**src/rtl/mem_pkg.sv**
```systemverilog
// Shared memory-access encodings for the load extender and the store RMW unit.
package mem_pkg;

  localparam int BYTE_LEN    = 8;
  localparam int WORD_LENGTH = 32;

  // 2'b11 is deliberately left out: it is the illegal size code.
  typedef enum logic [1:0] {
    SIZE_B = 2'b00,
    SIZE_H = 2'b01,
    SIZE_W = 2'b10
  } size_e;

  typedef enum logic [1:0] {
    ST_IDLE = 2'b00,
    ST_RD   = 2'b01,
    ST_WR   = 2'b10
  } state_e;

endpackage

```
**src/rtl/store_rmw_unit_if.sv**
```systemverilog
// Store request port and word-wide data RAM port seen by the store RMW unit.
interface store_rmw_unit_if #(
  parameter int WORD_LENGTH = 32,
  parameter int ADDR_WIDTH  = 32
);

  logic                   req_valid;
  logic                   req_ready;
  logic [ADDR_WIDTH-1:0]  req_addr;
  logic [WORD_LENGTH-1:0] req_data;
  logic [1:0]             req_size;

  logic [ADDR_WIDTH-1:0]  mem_addr;
  logic                   mem_rd_en;
  logic [WORD_LENGTH-1:0] mem_rdata;
  logic                   mem_we;
  logic [WORD_LENGTH-1:0] mem_wdata;

  logic                   done;
  logic                   err;

  // The unit serves store requests and drives the RAM.
  modport slave (
    input  req_valid, req_addr, req_data, req_size, mem_rdata,
    output req_ready, mem_addr, mem_rd_en, mem_we, mem_wdata, done, err
  );

  modport master (
    output req_valid, req_addr, req_data, req_size, mem_rdata,
    input  req_ready, mem_addr, mem_rd_en, mem_we, mem_wdata, done, err
  );

endinterface

```
**src/rtl/store_lane_merge.sv**
```systemverilog
// Inserts a right-aligned byte/half into the addressed little-endian lane of a word.
module store_lane_merge #(
  parameter int WORD_LENGTH = 32,
  parameter int BYTE_LEN    = 8
) (
  input  logic [WORD_LENGTH-1:0] old_word,
  input  logic [WORD_LENGTH-1:0] new_data,
  input  logic [1:0]             addr_lo,
  input  logic [1:0]             size,
  output logic [WORD_LENGTH-1:0] merged
);

  import mem_pkg::*;

  localparam int HALF_LEN = 2 * BYTE_LEN;

  always_comb begin
    merged = old_word;
    case (size)
      SIZE_B:  merged[32'(addr_lo) * BYTE_LEN +: BYTE_LEN] = new_data[BYTE_LEN-1:0];
      SIZE_H:  merged[32'(addr_lo[1]) * HALF_LEN +: HALF_LEN] = new_data[HALF_LEN-1:0];
      SIZE_W:  merged = new_data;
      default: merged = old_word;
    endcase
  end

endmodule

```
**src/rtl/store_rmw_unit.sv**
```systemverilog
// SB/SH/SW store sequencer for a data RAM without byte enables: sub-word
// stores read-modify-write the containing word, word stores write directly.
//
//   state   | meaning
//   --------+-----------------------------------------------------------
//   IDLE    | ready for a request; misaligned/illegal ones only pulse err
//   RD      | read strobe on the word address, data returns next cycle
//   WR      | write strobe; sub-word data merged into mem_rdata, done pulse
module store_rmw_unit #(
  parameter int WORD_LENGTH = 32,
  parameter int BYTE_LEN    = 8,
  parameter int ADDR_WIDTH  = 32
) (
  input  logic              clk,
  input  logic              rst,
  store_rmw_unit_if.slave   bus
);

  import mem_pkg::*;

  localparam logic [1:0] IDLE = ST_IDLE;
  localparam logic [1:0] RD   = ST_RD;
  localparam logic [1:0] WR   = ST_WR;

  logic [1:0]             state;
  logic [ADDR_WIDTH-1:0]  addr_q;
  logic [WORD_LENGTH-1:0] data_q;
  logic [1:0]             size_q;
  logic                   err_q;

  logic                   sub_ok;
  logic                   word_ok;
  logic                   rd_act;
  logic                   wr_act;
  logic [WORD_LENGTH-1:0] merged;

  assign sub_ok  = (bus.req_size == SIZE_B) ||
                   ((bus.req_size == SIZE_H) && !bus.req_addr[0]);
  assign word_ok = (bus.req_size == SIZE_W) && (bus.req_addr[1:0] == 2'b00);

  always_ff @(posedge clk) begin
    if (rst) begin
      state  <= IDLE;
      addr_q <= '0;
      data_q <= '0;
      size_q <= 2'b00;
      err_q  <= 1'b0;
    end else begin
      err_q <= 1'b0;
      case (state)
        IDLE: begin
          if (bus.req_valid) begin
            addr_q <= bus.req_addr;
            data_q <= bus.req_data;
            size_q <= bus.req_size;
            if (sub_ok)       state <= RD;
            else if (word_ok) state <= WR;
            else              err_q <= 1'b1;
          end
        end
        RD:      state <= WR;
        WR:      state <= IDLE;
        default: state <= IDLE;
      endcase
    end
  end

  store_lane_merge #(
    .WORD_LENGTH (WORD_LENGTH),
    .BYTE_LEN    (BYTE_LEN)
  ) u_merge (
    .old_word (bus.mem_rdata),
    .new_data (data_q),
    .addr_lo  (addr_q[1:0]),
    .size     (size_q),
    .merged   (merged)
  );

  // Strobes are gated with rst so an abandoned RMW never reaches the RAM.
  assign rd_act = (state == RD) && !rst;
  assign wr_act = (state == WR) && !rst;

  assign bus.req_ready = (state == IDLE);
  assign bus.mem_rd_en = rd_act;
  assign bus.mem_we    = wr_act;
  assign bus.done      = wr_act;
  assign bus.err       = err_q && !rst;
  assign bus.mem_addr  = (rd_act || wr_act) ? {addr_q[ADDR_WIDTH-1:2], 2'b00} : '0;
  assign bus.mem_wdata = wr_act ? merged : '0;

endmodule

```
**src/flat_wrapper.sv**
```systemverilog
// flat-port wrapper written by rule: the top's interface ports become plain ports
module store_rmw_unit_flat import mem_pkg::*;
#(
  parameter int WORD_LENGTH = 32,
  parameter int BYTE_LEN    = 8,
  parameter int ADDR_WIDTH  = 32
)
  (clk, rst, bus_req_valid, bus_req_addr, bus_req_data, bus_req_size, bus_mem_rdata, bus_req_ready, bus_mem_addr, bus_mem_rd_en, bus_mem_we, bus_mem_wdata, bus_done, bus_err);
  store_rmw_unit_if #(.WORD_LENGTH(WORD_LENGTH), .ADDR_WIDTH(ADDR_WIDTH)) bus_i ();
  input  logic clk;
  input  logic rst;
  input wire logic [$bits(bus_i.req_valid)-1:0] bus_req_valid;
  input wire logic [$bits(bus_i.req_addr)-1:0] bus_req_addr;
  input wire logic [$bits(bus_i.req_data)-1:0] bus_req_data;
  input wire logic [$bits(bus_i.req_size)-1:0] bus_req_size;
  input wire logic [$bits(bus_i.mem_rdata)-1:0] bus_mem_rdata;
  output wire logic [$bits(bus_i.req_ready)-1:0] bus_req_ready;
  output wire logic [$bits(bus_i.mem_addr)-1:0] bus_mem_addr;
  output wire logic [$bits(bus_i.mem_rd_en)-1:0] bus_mem_rd_en;
  output wire logic [$bits(bus_i.mem_we)-1:0] bus_mem_we;
  output wire logic [$bits(bus_i.mem_wdata)-1:0] bus_mem_wdata;
  output wire logic [$bits(bus_i.done)-1:0] bus_done;
  output wire logic [$bits(bus_i.err)-1:0] bus_err;
  assign bus_i.req_valid = bus_req_valid;
  assign bus_i.req_addr = bus_req_addr;
  assign bus_i.req_data = bus_req_data;
  assign bus_i.req_size = bus_req_size;
  assign bus_i.mem_rdata = bus_mem_rdata;
  assign bus_req_ready = bus_i.req_ready;
  assign bus_mem_addr = bus_i.mem_addr;
  assign bus_mem_rd_en = bus_i.mem_rd_en;
  assign bus_mem_we = bus_i.mem_we;
  assign bus_mem_wdata = bus_i.mem_wdata;
  assign bus_done = bus_i.done;
  assign bus_err = bus_i.err;
  store_rmw_unit #(.WORD_LENGTH(WORD_LENGTH), .BYTE_LEN(BYTE_LEN), .ADDR_WIDTH(ADDR_WIDTH)) u_core (.clk(clk), .rst(rst), .bus(bus_i));
endmodule
```
**config.mk**
```make
export PLATFORM = asap7
export DESIGN_NAME = store_rmw_unit_flat
export DESIGN_NICKNAME = d
export VERILOG_FILES = /design/src/rtl/mem_pkg.sv /design/src/rtl/store_rmw_unit_if.sv /design/src/rtl/store_lane_merge.sv /design/src/rtl/store_rmw_unit.sv /design/src/flat_wrapper.sv
export SDC_FILE = /design/constraint.sdc
export NUM_CORES = 1
export LEC_CHECK = 0
export ABC_AREA = 1
export BUFFER_PORTS_ARGS = -buffer_cell BUFx3_ASAP7_75t_R
export CAP_MARGIN = 10
export CORE_UTILIZATION = 49
export CORNER = BC
export CTS_CLUSTER_DIAMETER = 15
export DETAILED_ROUTE_END_ITERATION = 7
export PLACE_DENSITY = 0.88
export SETUP_SLACK_MARGIN = 10.0
export SYNTH_ARGS = -nofsm -noshare
export SYNTH_HDL_FRONTEND = slang
export SYNTH_SLANG_ARGS = --single-unit
```
**constraint.sdc**
```tcl
# times in ps, capacitances in fF
create_clock -name clk -period 180 [get_ports clk]
set_input_delay 27 -clock clk [delete_from_list [all_inputs] [get_ports clk]]
set_output_delay 27 -clock clk [all_outputs]
set_load 10 [all_outputs]
```
# Word-level counts from Yosys, hierarchy flattened

Cells that the tools add are included.

Register bits after elaboration: 69
Latch bits: 0
Memory bits (writable): 0
Bits in read-only memories: 0
Bits of input ports: 101
Output and inout port bits: 69
Logic and storage cells: 47
Memories: 0

Add/subtract/negate cells: 2
$mul: 0
Divide/modulo/power cells: 0
$lt $le $gt $ge: 0
Eq/ne operators: 8
Shifts and indexed selects: 4
Muxes and demuxes: 10
Bitwise logic cells: 2
Reductions and logical operators: 16

Operator list:

| operator                 | count |
|---|---|
| $pmux 32 s3              | 1 |
| $neg 5->34               | 2 |
| $bwmux 32                | 2 |
| $mux 32                  | 2 |
| $shift 16x34->32 const A | 1 |
| $shift 8x34->32 const A  | 1 |
| $shiftx 16x34->32        | 1 |
| $shiftx 8x34->32         | 1 |
| $logic_not 2->1          | 4 |
| $eq 2x1->1 const B       | 3 |
| $eq 2x2->1 const B       | 3 |
| $mux 2                   | 3 |
| $logic_and 1x1->1        | 5 |
| $pmux 2 s2               | 1 |
| $reduce_and 2->1         | 2 |
| $reduce_or 4->1          | 1 |
| $ne 3x1->1 const B       | 1 |
| $logic_not 1->1          | 2 |
| $logic_or 1x1->1         | 2 |
| $ne 2x2->1 const B       | 1 |
| $not 1->1                | 2 |
| $mux 1                   | 1 |

# Logic depth before layout (Yosys ltp)

Gate-level depths: netlist of the first run.

Word-level depth: 6
Mapped depth: 7
Gate-level depth less buffers: 6

# Cells and area by module

From an unflattened synthesis of the first run, not the netlist that was laid out.

Cell total of the unflattened synthesis: 669
Area, all modules: 80.919 sq um

By module, submodules not included:

| module           | times used | cells each | area an instance (sq um) | sequential area each (sq um) |
|---|---|---|---|---|
| store_rmw_unit   | 1          | 425        | 55.010                   | 20.120 |
| store_lane_merge | 1          | 244        | 25.909                   | 0.000 |

# Worst setup path before layout of the first run

OpenSTA, ideal clock, no wires.

Kind: reg-to-output
From: reg u_core.addr_q[1]
To: out bus_mem_wdata[5]
Arrival time: 175.3 ps
Data required time: 153.0 ps
Slack: -22.3 ps
Stages on the path, launching flop included: 8
Buffers on the path: 2
Cell sequence: DFFHQNx1 -> BUFx4f -> AND2x2 -> BUFx3 -> NOR2x1 -> INVx1 -> AOI21x1 -> AOI21x1

Longest elaborated chain between the ends: 5
Elaborated cells between the ends (all ways): 10
Those cells by class: add/sub (2); shift (4); mux (4)

Ends and longest elaborated chain:

| what                                      | RTL line                                       | RTL |
|---|---|---|
| start: declaration                        | store_rmw_unit.sv:26                           | `logic [ADDR_WIDTH-1:0] addr_q;` |
| start signal: assignment                  | store_rmw_unit.sv:53                           | `addr_q <= bus.req_addr;` |
| $neg 5->34 (on tied branches)             | store_lane_merge.sv:21, store_lane_merge.sv:20 |  |
| $shiftx 16x34->32 (tied with other cells) | store_lane_merge.sv:21                         | `SIZE_H: merged[32'(addr_lo[1]) * HALF_LEN +: HALF_LEN] = new_data[HALF_LEN-1:0];` |
| $bwmux 32 (on tied branches)              | store_lane_merge.sv:21, store_lane_merge.sv:20 |  |
| $pmux 32 s3 *                             | store_lane_merge.sv:19                         | `case (size)` |
| $mux 32 *                                 | store_rmw_unit.sv:89                           | `assign bus.mem_wdata = wr_act ? merged : '0;` |
| end: declaration                          | flat_wrapper.sv:21                             | `output wire logic [$bits(bus_i.mem_wdata)-1:0] bus_mem_wdata;` |

Every way passes the cells marked *; elsewhere a longest branch is shown, timed or not.

# Worst setup path after layout of the first run

From: reg u_core.size_q[0]
To: out bus_mem_wdata[24]

Longest elaborated chain between the ends: 3
Elaborated cells between the ends (all ways): 5
Those cells by class: eq/ne (2); mux (2); reduce/logical (1)

Ends and longest elaborated chain:

| what                               | RTL line               | RTL |
|---|---|---|
| start: declaration                 | store_rmw_unit.sv:28   | `logic [1:0] size_q;` |
| start signal: assignment           | store_rmw_unit.sv:55   | `size_q <= bus.req_size;` |
| $eq 2x2->1 (tied with other cells) | store_lane_merge.sv:19 |  |
| $pmux 32 s3 *                      | store_lane_merge.sv:19 |  |
| $mux 32 *                          | store_rmw_unit.sv:89   |  |

Marks and branches as above.

==> results of run 1 <==
layout by cell type, fill, tap and decap left out, drive strengths merged:
cell    instances
OAI21          50
OR3             2
AOI21         129
AND2            9
NAND2          39
AND4            1
BUF           328
TIELO           2
INV            49
AND3            9
OA21           48
AOI22           6
NOR2           78
AOI211          5
AO31            1
NAND3          14
DFFHQN         69
AO21           12
area by class of cell:
cell class	count	area (µm²)	area share, %
Timing Repair Buffer	316	34.3	31.9
Inverter	44	2.36	2.19
Timing Repair inverter	1	0.0875	0.0812
Tap cell	88	2.57	2.38
Tie cell	2	0.0875	0.0812
Sequential cell	69	20.1	18.7
Clock inverter	4	0.321	0.298
Multi-Input combinational cell	403	46.2	42.9
Clock buffer	12	1.59	1.48
registers in the layout, indices dropped and copies added (netlist names):
name	count
u_core.addr_q	32
u_core.data_q	32
u_core.size_q	2
u_core.state	2
u_core.err_q	1
routing by layer:
metal / part of all wire (%) / global-route usage, %
M2: 32 / 22.6
M3: 52 / 25.0
M4: 10 / 4.69
M5: 5.4 / 4.08
M6: 0 / 0
M7: 0 / 0
how the worst min path moves through the flow:
stage	startpoint	to	slack (ps)	depth (start not counted)
finish	bus_req_data[7]	u_core.data_q[7]$_SDFFE_PP0P_	4	4
global placement	u_core.data_q[25]$_SDFFE_PP0P_	u_core.data_q[25]$_SDFFE_PP0P_	36	1
floorplan	bus_req_data[24]	u_core.data_q[24]$_SDFFE_PP0P_	30	2
detailed placement	u_core.data_q[31]$_SDFFE_PP0P_	u_core.data_q[31]$_SDFFE_PP0P_	36	1
CTS	bus_req_addr[0]	u_core.addr_q[0]$_SDFFE_PP0P_	3	4
global route	bus_req_addr[17]	u_core.addr_q[17]$_SDFFE_PP0P_	2	3
tightest hold or removal path, delay by kind of cell:
kind	cells	cell delay (ps)
AO/OA/AOI/OAI	2	14
buffers and inverters	2	22
stage by stage:
step                util (%)  hold slack (ps)  TNS [ps]  instance area [µm²]
floorplan                  -             29.7      -343                 73.6
global placement        63.9             36.2      -484                 92.2
detailed placement      63.9             36.3      -580                 92.2
CTS                     73.4             2.84     -3395                  106
global route            74.6             1.53     -4031                  108
finish                  74.6             3.95     -3621                  108
report_power, final:
group / switching [mW] / internal, mW
Sequential: 0.0619 / 0.633
Combinational: 0.369 / 0.327
Clock: 0.226 / 0.233
Total: 0.657 / 1.19
repair_timing:
action	4_1_cts	5_1_grt
hold buffers	63	0
setup buffers	9	13
resized for setup	166	13
endpoints found under the hold margin	63	0
pin swaps	26	16
endpoints found under the setup margin	65	121
cloned	1	2
kinds of logic after synthesis:
family / after synthesis
flops: 69
simple gates: 151
other cells: 1
compound gates: 251
buf+inv: 94
==> flow_metrics.py, run 1 <==
metrics = {
    "yosys": {
        "synth.area.top_cells": "DFFHQNx1, AOI21x1, OAI21x1",
        "synth_comb_area_leader": "compound AO/OA/AOI/OAI gates",
        "synth.top_cell.area_share_pct": 27.6,
        "synth.most_common_cell": "AOI21x1",
        "synth_flop_cell": "DFFHQNx1",
        "synth-simple-area-share_pct": 22.6,
        "seq_area_frac_synth_pct": 27.6,
        "synth_commonest_cells": "AOI21x1, DFFHQNx1, OAI21x1",
        "synth_compound_gate_area_share_pct": 39.5,
        "synth_area_leader_cell": "DFFHQNx1",
        "synth_xor_area_share_pct": 0,
        "ys_warn_count": 1,
        "synth_area_um2": 73.0,
        "yosysUniqueCellTypes": 28,
        "synth-adder-area-share_pct": 0,
        "avgSynthCellArea_um2": 0.129,
        "ys_async_sr_fraction_pct": 0,
        "ys_ff_latch": 69,
        "synthCells": 566,
    },
    "cts": {
        "ctsHtreeMaxLevel": 3,
        "clkSlewWorstSetupHoldPaths_ps": 19,
        "cts.sinks": 69,
        "cts_buffer_depth": 2,
        "cts_made_buffers": 9,
        "cts_tree": "built",
        "clockRootBuffer": "BUFx4",
        "worstSkewPairLatency_ps": 46,
    },
    "layout": {
        "syn_to_final_growth_pct": 47.6,
        "layoutNonFillerInstCount": 939,
        "fill_cells": 600,
        "drive_gt1_share_pct": 52.9,
        "nNetsFinal": 947,
        "n_antenna_cell": 0,
    },
    "timing": {
        "hold_violations": 0,
        "drv_slew": 0,
        "skew_ps": 2.04,
        "setup_violations": 65,
        "fin_ws_ps": -66.4,
        "rsz0062_at_grt": "true",
        "finalCriticalPeriod_ps": 246,
        "slew_headroom_pct": 51.4,
        "worstMarginPinSlew_ps": 156,
        "final.period_utilization_pct": 137,
        "max_freq_mhz": 4060,
    },
    "outcome": {
        "violations": "negative setup slack",
        "outcome": "finished, violations left",
    },
    "route": {
        "drc_errors": 0,
        "wl_per_cell_um": 2.03,
        "vias": 6157,
        "m4WireLength_um": 199,
        "viasPerCell": 6.56,
        "wl_m2_um": 609,
        "drt_iter0_drc": 83,
        "wirelength_mm": 1.91,
        "drtPass1Iterations": 4,
        "m3WireLength_um": 996,
        "final_antenna_net_count": 0,
    },
    "pwr": {
        "p_leak_nw": 75.4,
        "power_density_nw_per_um2": 17200,
        "vdd_drop_max_uv": 4810,
        "finalPower_mw": 1.85,
    },
    "worst_setup_path": {
        "path_delay_family": "flip-flops",
        "path_depth": 8,
        "path_buf_inv": 3,
        "worstPathCellList": "INVx4 > NOR2x2 > BUFx6f > NAND2x1 > OAI21x1 > NOR2x1 > AOI21x1 > BUFx6f",
        "worstSetupStartpoint": "u_core.size_q[0]$_SDFFE_PP0P_",
        "cpPeakStageDelay_ps": 57,
        "crit_arrival_ps": 219,
        "cpMostUsedCell": "BUFx6f",
        "worstRegToRegCells": 6,
        "end_kind": "output port",
        "reg2reg_to": "u_core.addr_q[5]$_SDFFE_PP0P_",
        "endpoint": "bus_mem_wdata[24]",
        "critPathLaunchType": "flip-flop",
        "r2r_setup_slack_ps": 23,
        "reg2reg_from": "u_core.state[1]$_SDFFE_PP0P_",
        "crit_type": "flip-flop to output port",
        "critPathSlowestCell": "DFFHQNx2",
        "crit_required_ps": 153,
        "crit_fanout": 6,
    },
    "placed_design": {
        "hpwl_mm": 1.43,
        "gp_congestion": 0.610,
        "dp.cells": 838,
        "place_ws_ps": -24.9,
        "port_buffers": 167,
    },
    "run": {
        "maxCapViolCount": 0,
    },
    "grt": {
        "track_usage_pct": 11.6,
        "grt_overflow": 0,
        "grt_pass1_vias": 6175,
        "grt_pass1_wl_mm": 2.98,
        "grt_max_degree": 37,
    },
    "floorplan": {
        "die_area_um2": 202,
        "die_w_um": 14.2,
        "start_util_pct": 50.6,
        "die-height_um": 14.2,
        "boundaryPins": 170,
        "coreArea_um2": 144,
        "rows": 44,
    },
    "worst_hold_path": {
        "hp-class": "input pin to flip-flop",
    },
}
Power figures use the tool's default switching activity.
==> run 2, diff against run 1 <==
--- a/config.mk
+++ b/config.mk
@@ -13,7 +13,7 @@
 export CTS_CLUSTER_DIAMETER = 15
 export DETAILED_ROUTE_END_ITERATION = 7
 export PLACE_DENSITY = 0.88
-export SETUP_SLACK_MARGIN = 10.0
+export SKIP_CTS_REPAIR_TIMING = 1
 export SYNTH_ARGS = -nofsm -noshare
 export SYNTH_HDL_FRONTEND = slang
 export SYNTH_SLANG_ARGS = --single-unit
==> flow_metrics.py, run 2 (synthesis results as in run 1) <==
metrics = {
    "placed_design": {
        "gp_congestion": 0.590,
        "port_buffers": 167,
        "hpwl_mm": 1.43,
        "post_dp_cell_area_um2": 93.1,
    },
    "route": {
        "wl_per_cell_um": 2.01,
        "wirelength_mm": 1.91,
        "drt_iter0_drc": 143,
        "m3WireLength_um": 988,
        "m4WireLength_um": 190,
        "vias": 6258,
        "wl_m2_um": 624,
        "drc_errors": 0,
        "viasPerCell": 6.59,
        "drtPass1Iterations": 4,
        "final_antenna_net_count": 0,
    },
    "floorplan": {
        "start_util_pct": 50.6,
        "rows": 44,
        "die_w_um": 14.2,
        "coreArea_um2": 144,
        "die_area_um2": 202,
        "boundaryPins": 170,
        "die-height_um": 14.2,
    },
    "layout": {
        "fin_util_pct": 75.1,
        "syn_to_final_growth_pct": 48.5,
        "fin_area_um2": 108,
        "seq_area_um2": 20.1,
        "drive_gt1_share_pct": 53.5,
        "reg_top3": "u_core.addr_q (32), u_core.data_q (32)",
        "multi_input_area_um2": 45.9,
        "final_cell_mix": "BUFx3, AOI21x1, BUFx6f",
        "fill_cells": 625,
        "nNetsFinal": 957,
        "layout_commonest_cell": "BUFx3",
        "n_antenna_cell": 0,
    },
    "outcome": {
        "outcome": "finished, violations left",
        "violations": "negative setup slack",
    },
    "timing": {
        "drv_slew": 0,
        "holdWs_ps": 3.09,
        "final.period_utilization_pct": 138,
        "slew_headroom_pct": 55.1,
        "fin_ws_ps": -69.3,
        "max_freq_mhz": 4010,
        "worstMarginPinSlew_ps": 144,
        "setup_violations": 65,
        "skew_ps": 2.68,
        "hold_violations": 0,
        "finalCriticalPeriod_ps": 249,
        "rsz0062_at_grt": "true",
    },
    "worst_setup_path": {
        "worstPathCellList": "BUFx6f > NAND2x2 > BUFx6f > NOR2x2 > AND2x2 > NOR2x1 > AOI21x1 > BUFx6f",
        "critPathSlowestCell": "DFFHQNx2",
        "critPathLaunchType": "flip-flop",
        "cpPeakStageDelay_ps": 54,
        "crit_required_ps": 153,
        "crit_type": "flip-flop to output port",
        "cpMostUsedCell": "BUFx6f",
        "crit_arrival_ps": 222,
        "r2r_setup_slack_ps": 5,
        "end_kind": "output port",
        "crit_fanout": 5,
    },
    "cts": {
        "cts.sinks": 69,
        "clockRootBuffer": "BUFx4",
        "cts_made_buffers": 9,
        "clkSlewWorstSetupHoldPaths_ps": 18,
        "cts_tree": "built",
        "ctsHtreeMaxLevel": 3,
        "cts_buffer_depth": 2,
        "worstSkewPairLatency_ps": 47,
    },
    "pwr": {
        "switchingPower_uw": 656,
        "p_clk_share_pct": 26.2,
        "finalPower_mw": 1.89,
        "p_int_mw": 1.24,
        "seqPwrFrac_pct": 36.8,
        "p_leak_nw": 76.7,
        "vdd_drop_max_uv": 6890,
        "pwr-share-comb_pct": 37.0,
        "power_density_nw_per_um2": 17500,
        "sw_frac_of_total_pct": 34.7,
    },
    "grt": {
        "grt_max_degree": 43,
        "grt_overflow": 0,
        "grtUsagem2_pct": 21.8,
        "grt.m3_usage_pct": 20.5,
        "gr-usage-m4_pct": 4.95,
        "grt_pass1_wl_mm": 2.71,
        "busiest_layer": "M2",
        "track_usage_pct": 10.5,
        "grt_pass1_vias": 5760,
    },
    "run": {
        "maxCapViolCount": 0,
    },
    "worst_hold_path": {
        "hp-class": "input pin to flip-flop",
    },
}
run 2: cell count changes in the layout (fill, tap and decap cells not counted), moves of 3 or more:
cell / previous run / this run
BUFx12f: 13 / 8
BUFx3: 146 / 161
BUFx4f: 8 / 2
BUFx6f: 88 / 93
NAND2x2: 8 / 5
NOR2x1: 43 / 38
NOR2x2: 35 / 40
run 2: power by group through the flow:
| stage | logic, mW | registers, mW | clock network [mW] |
|---|---|---|---|
| detailed placement | 0.603 | 0.714 | 0 |
| global route | 0.723 | 0.698 | 0.514 |
| global placement | 0.594 | 0.712 | 0 |
| floorplan | 0.446 | 0.703 | 0 |
| CTS | 0.604 | 0.694 | 0.494 |
| finish | 0.700 | 0.696 | 0.495 |
run 2: worst max-delay path, delay by kind of cell (launching register included):
kind            cells  cell delay (ps)
simple gates        4               52
buf+inv             3               55
compound gates      1               10
flops               1               54
run 2: area by class of cell:
class,instances,share of cell area [%]
clock buffer,13,1.68
clock inverter,3,0.242
inverter,44,2.07
multi-input combinational,402,42.4
sequential,69,18.6
tap,88,2.37
tie,2,0.0807
timing repair buffer,328,32.6
run 2: final timing paths:
check,startpoint,end,depth (start not counted)
worst max-delay path,u_core.size_q[0]$_SDFFE_PP0P_,bus_mem_wdata[15],8
worst min-delay path,bus_req_addr[0],u_core.addr_q[0]$_SDFFE_PP0P_,4
worst max register to register,u_core.state[0]$_SDFFE_PP0P_,u_core.addr_q[25]$_SDFFE_PP0P_,6
worst min register to register,u_core.data_q[24]$_SDFFE_PP0P_,u_core.data_q[24]$_SDFFE_PP0P_,1
run 2: stage by stage:
stage | setup slack, ps | TNS (ps) | instances
after global routing | -75.2 | -4149 | 949
after detailed placement | -26.0 | -595 | 843
after floorplan | -9.44 | -343 | 567
after CTS | -78.1 | -3892 | 859
after global placement | -21.5 | -495 | 843
final | -69.3 | -3738 | 949
run 2: per-layer routing:
metal  share of wire (%)  up-vias
M1                     -     2474
M2                    33     3297
M3                    52      379
M4                   9.9      108
M5                   5.6        0
M6                     0        0
M7                     0        -
==> run 3, diff against run 2 <==
--- a/config.mk
+++ b/config.mk
@@ -8,6 +8,7 @@
 export ABC_AREA = 1
 export BUFFER_PORTS_ARGS = -buffer_cell BUFx3_ASAP7_75t_R
 export CAP_MARGIN = 10
+export CORE_MARGIN = 1.2
 export CORE_UTILIZATION = 49
 export CORNER = BC
 export CTS_CLUSTER_DIAMETER = 15
==> flow_metrics.py, run 3 (synthesis results as in run 1) <==
metrics = {
    "layout": {
        "n_antenna_cell": 0,
        "nNetsFinal": 950,
        "multi_input_area_um2": 46.1,
        "fill_cells": 604,
        "drive_gt1_share_pct": 53.0,
        "syn_to_final_growth_pct": 47.3,
        "reg_top3": "u_core.addr_q (32), u_core.data_q (32)",
        "seq_area_um2": 20.1,
        "layout_commonest_cell": "BUFx3",
        "final_cell_mix": "BUFx3, AOI21x1, BUFx6f",
    },
    "worst_setup_path": {
        "crit_required_ps": 153,
        "crit_arrival_ps": 223,
        "worstSetupStartpoint": "u_core.size_q[0]$_SDFFE_PP0P_",
        "crit_fanout": 6,
        "reg2reg_from": "u_core.state[1]$_SDFFE_PP0P_",
        "crit_type": "flip-flop to output port",
        "r2r_setup_slack_ps": 3,
        "critPathLaunchType": "flip-flop",
        "reg2reg_to": "u_core.data_q[18]$_SDFFE_PP0P_",
        "worstRegToRegCells": 7,
        "end_kind": "output port",
    },
    "grt": {
        "grt_overflow": 0,
        "grt_max_degree": 31,
        "grt_pass1_vias": 5657,
        "track_usage_pct": 9.86,
        "grt_pass1_wl_mm": 2.71,
    },
    "timing": {
        "finalCriticalPeriod_ps": 250,
        "drv_slew": 0,
        "max_freq_mhz": 4000,
        "worstMarginPinSlew_ps": 107,
        "skew_ps": 2.60,
        "hold_violations": 0,
        "rsz0062_at_grt": "true",
        "fin_ws_ps": -70.0,
        "setup_violations": 65,
        "final.period_utilization_pct": 139,
        "slew_headroom_pct": 66.6,
    },
    "route": {
        "viasPerCell": 6.62,
        "drt_iter0_drc": 118,
        "wl_m2_um": 656,
        "wl_per_cell_um": 2.10,
        "drc_errors": 0,
        "m4WireLength_um": 197,
        "drtPass1Iterations": 4,
        "vias": 6236,
        "final_antenna_net_count": 0,
        "m3WireLength_mm": 1.01,
        "wirelength_mm": 1.98,
    },
    "placed_design": {
        "port_buffers": 167,
        "place_ws_ps": -29.4,
        "hpwl_mm": 1.46,
        "gp_congestion": 0.568,
    },
    "cts": {
        "clockRootBuffer": "BUFx4",
        "clkSlewWorstSetupHoldPaths_ps": 18,
        "ctsHtreeMaxLevel": 3,
        "cts_buffer_depth": 2,
        "cts.sinks": 69,
        "worstSkewPairLatency_ps": 47,
        "cts_tree": "built",
        "cts_made_buffers": 9,
    },
    "worst_hold_path": {
        "hp-class": "input pin to flip-flop",
        "hp-start": "bus_req_data[5]",
        "holdPathStages": 4,
        "hold_end": "u_core.data_q[5]$_SDFFE_PP0P_",
    },
    "pwr": {
        "vdd_drop_max_uv": 7100,
        "power_density_nw_per_um2": 18600,
        "finalPower_mw": 1.99,
        "p_leak_nw": 75.3,
    },
    "outcome": {
        "outcome": "finished, violations left",
        "violations": "negative setup slack",
    },
    "run": {
        "maxCapViolCount": 0,
    },
    "floorplan": {
        "die-height_um": 14.6,
        "boundaryPins": 170,
        "rows": 44,
        "start_util_pct": 50.6,
        "coreArea_um2": 144,
        "die_area_um2": 213,
        "die_w_um": 14.6,
    },
}
## run 3: metrics by stage
stage / instances / utilization [%] / instance area [µm²] / TNS [ps] / hold slack [ps]
after detailed placement: 839 / 63.8 / 92.1 / -708 / 36.3
after CTS: 855 / 65.7 / 94.9 / -3944 / -9.07
after global placement: 839 / 63.8 / 92.1 / -594 / 36.1
after floorplan: 567 / - / 73.6 / -343 / 29.7
final: 942 / 74.4 / 107 / -3617 / 3.71
after global routing: 942 / 74.4 / 107 / -4090 / 1.27
## run 3: where the power goes
group	total (mW)	switching [mW]	leakage [nW]	internal [mW]
sequential	0.695	0.0618	11.2	0.633
combinational	0.679	0.367	61.7	0.313
clock	0.620	0.224	2.45	0.396
total	1.99	0.653	75.3	1.34
## run 3: worst max-delay path, stage by stage, from the launching register on
cell      delay [ps]
DFFHQNx2          57
INVx4             15
NOR2x2            12
BUFx6f            17
BUFx3             15
NAND2x2            7
OAI21x1            9
NOR2x1            11
AOI21x1           11
BUFx6f            19
## run 3: how the worst max path moves through the flow
stage,end,depth (start not counted)
2_1_floorplan,bus_mem_wdata[16],6
3_3_place_gp,bus_mem_wdata[17],7
3_5_place_dp,bus_mem_wdata[23],7
4_1_cts,bus_mem_wdata[23],7
5_1_grt,bus_mem_wdata[31],9
6_report,bus_mem_wdata[31],9
## run 3: layer usage
metal	vias up	share of wire, %	global-route usage [%]
M4	116	10	4.47
M5	0	5.8	4.37
M2	3254	33	20.0
M7	-	0	0
M3	406	51	19.3
M1	2460	-	-
M6	0	0	0
## run 3: layout make-up
type	instances	area share, %
Multi-Input combinational cell	403	42.9
Tie cell	2	0.0814
Sequential cell	69	18.8
Timing Repair Buffer	319	31.2
Tap cell	88	2.39
Inverter	44	2.13
Clock buffer	15	2.43
Timing Repair inverter	1	0.0678
Clock inverter	1	0.0950
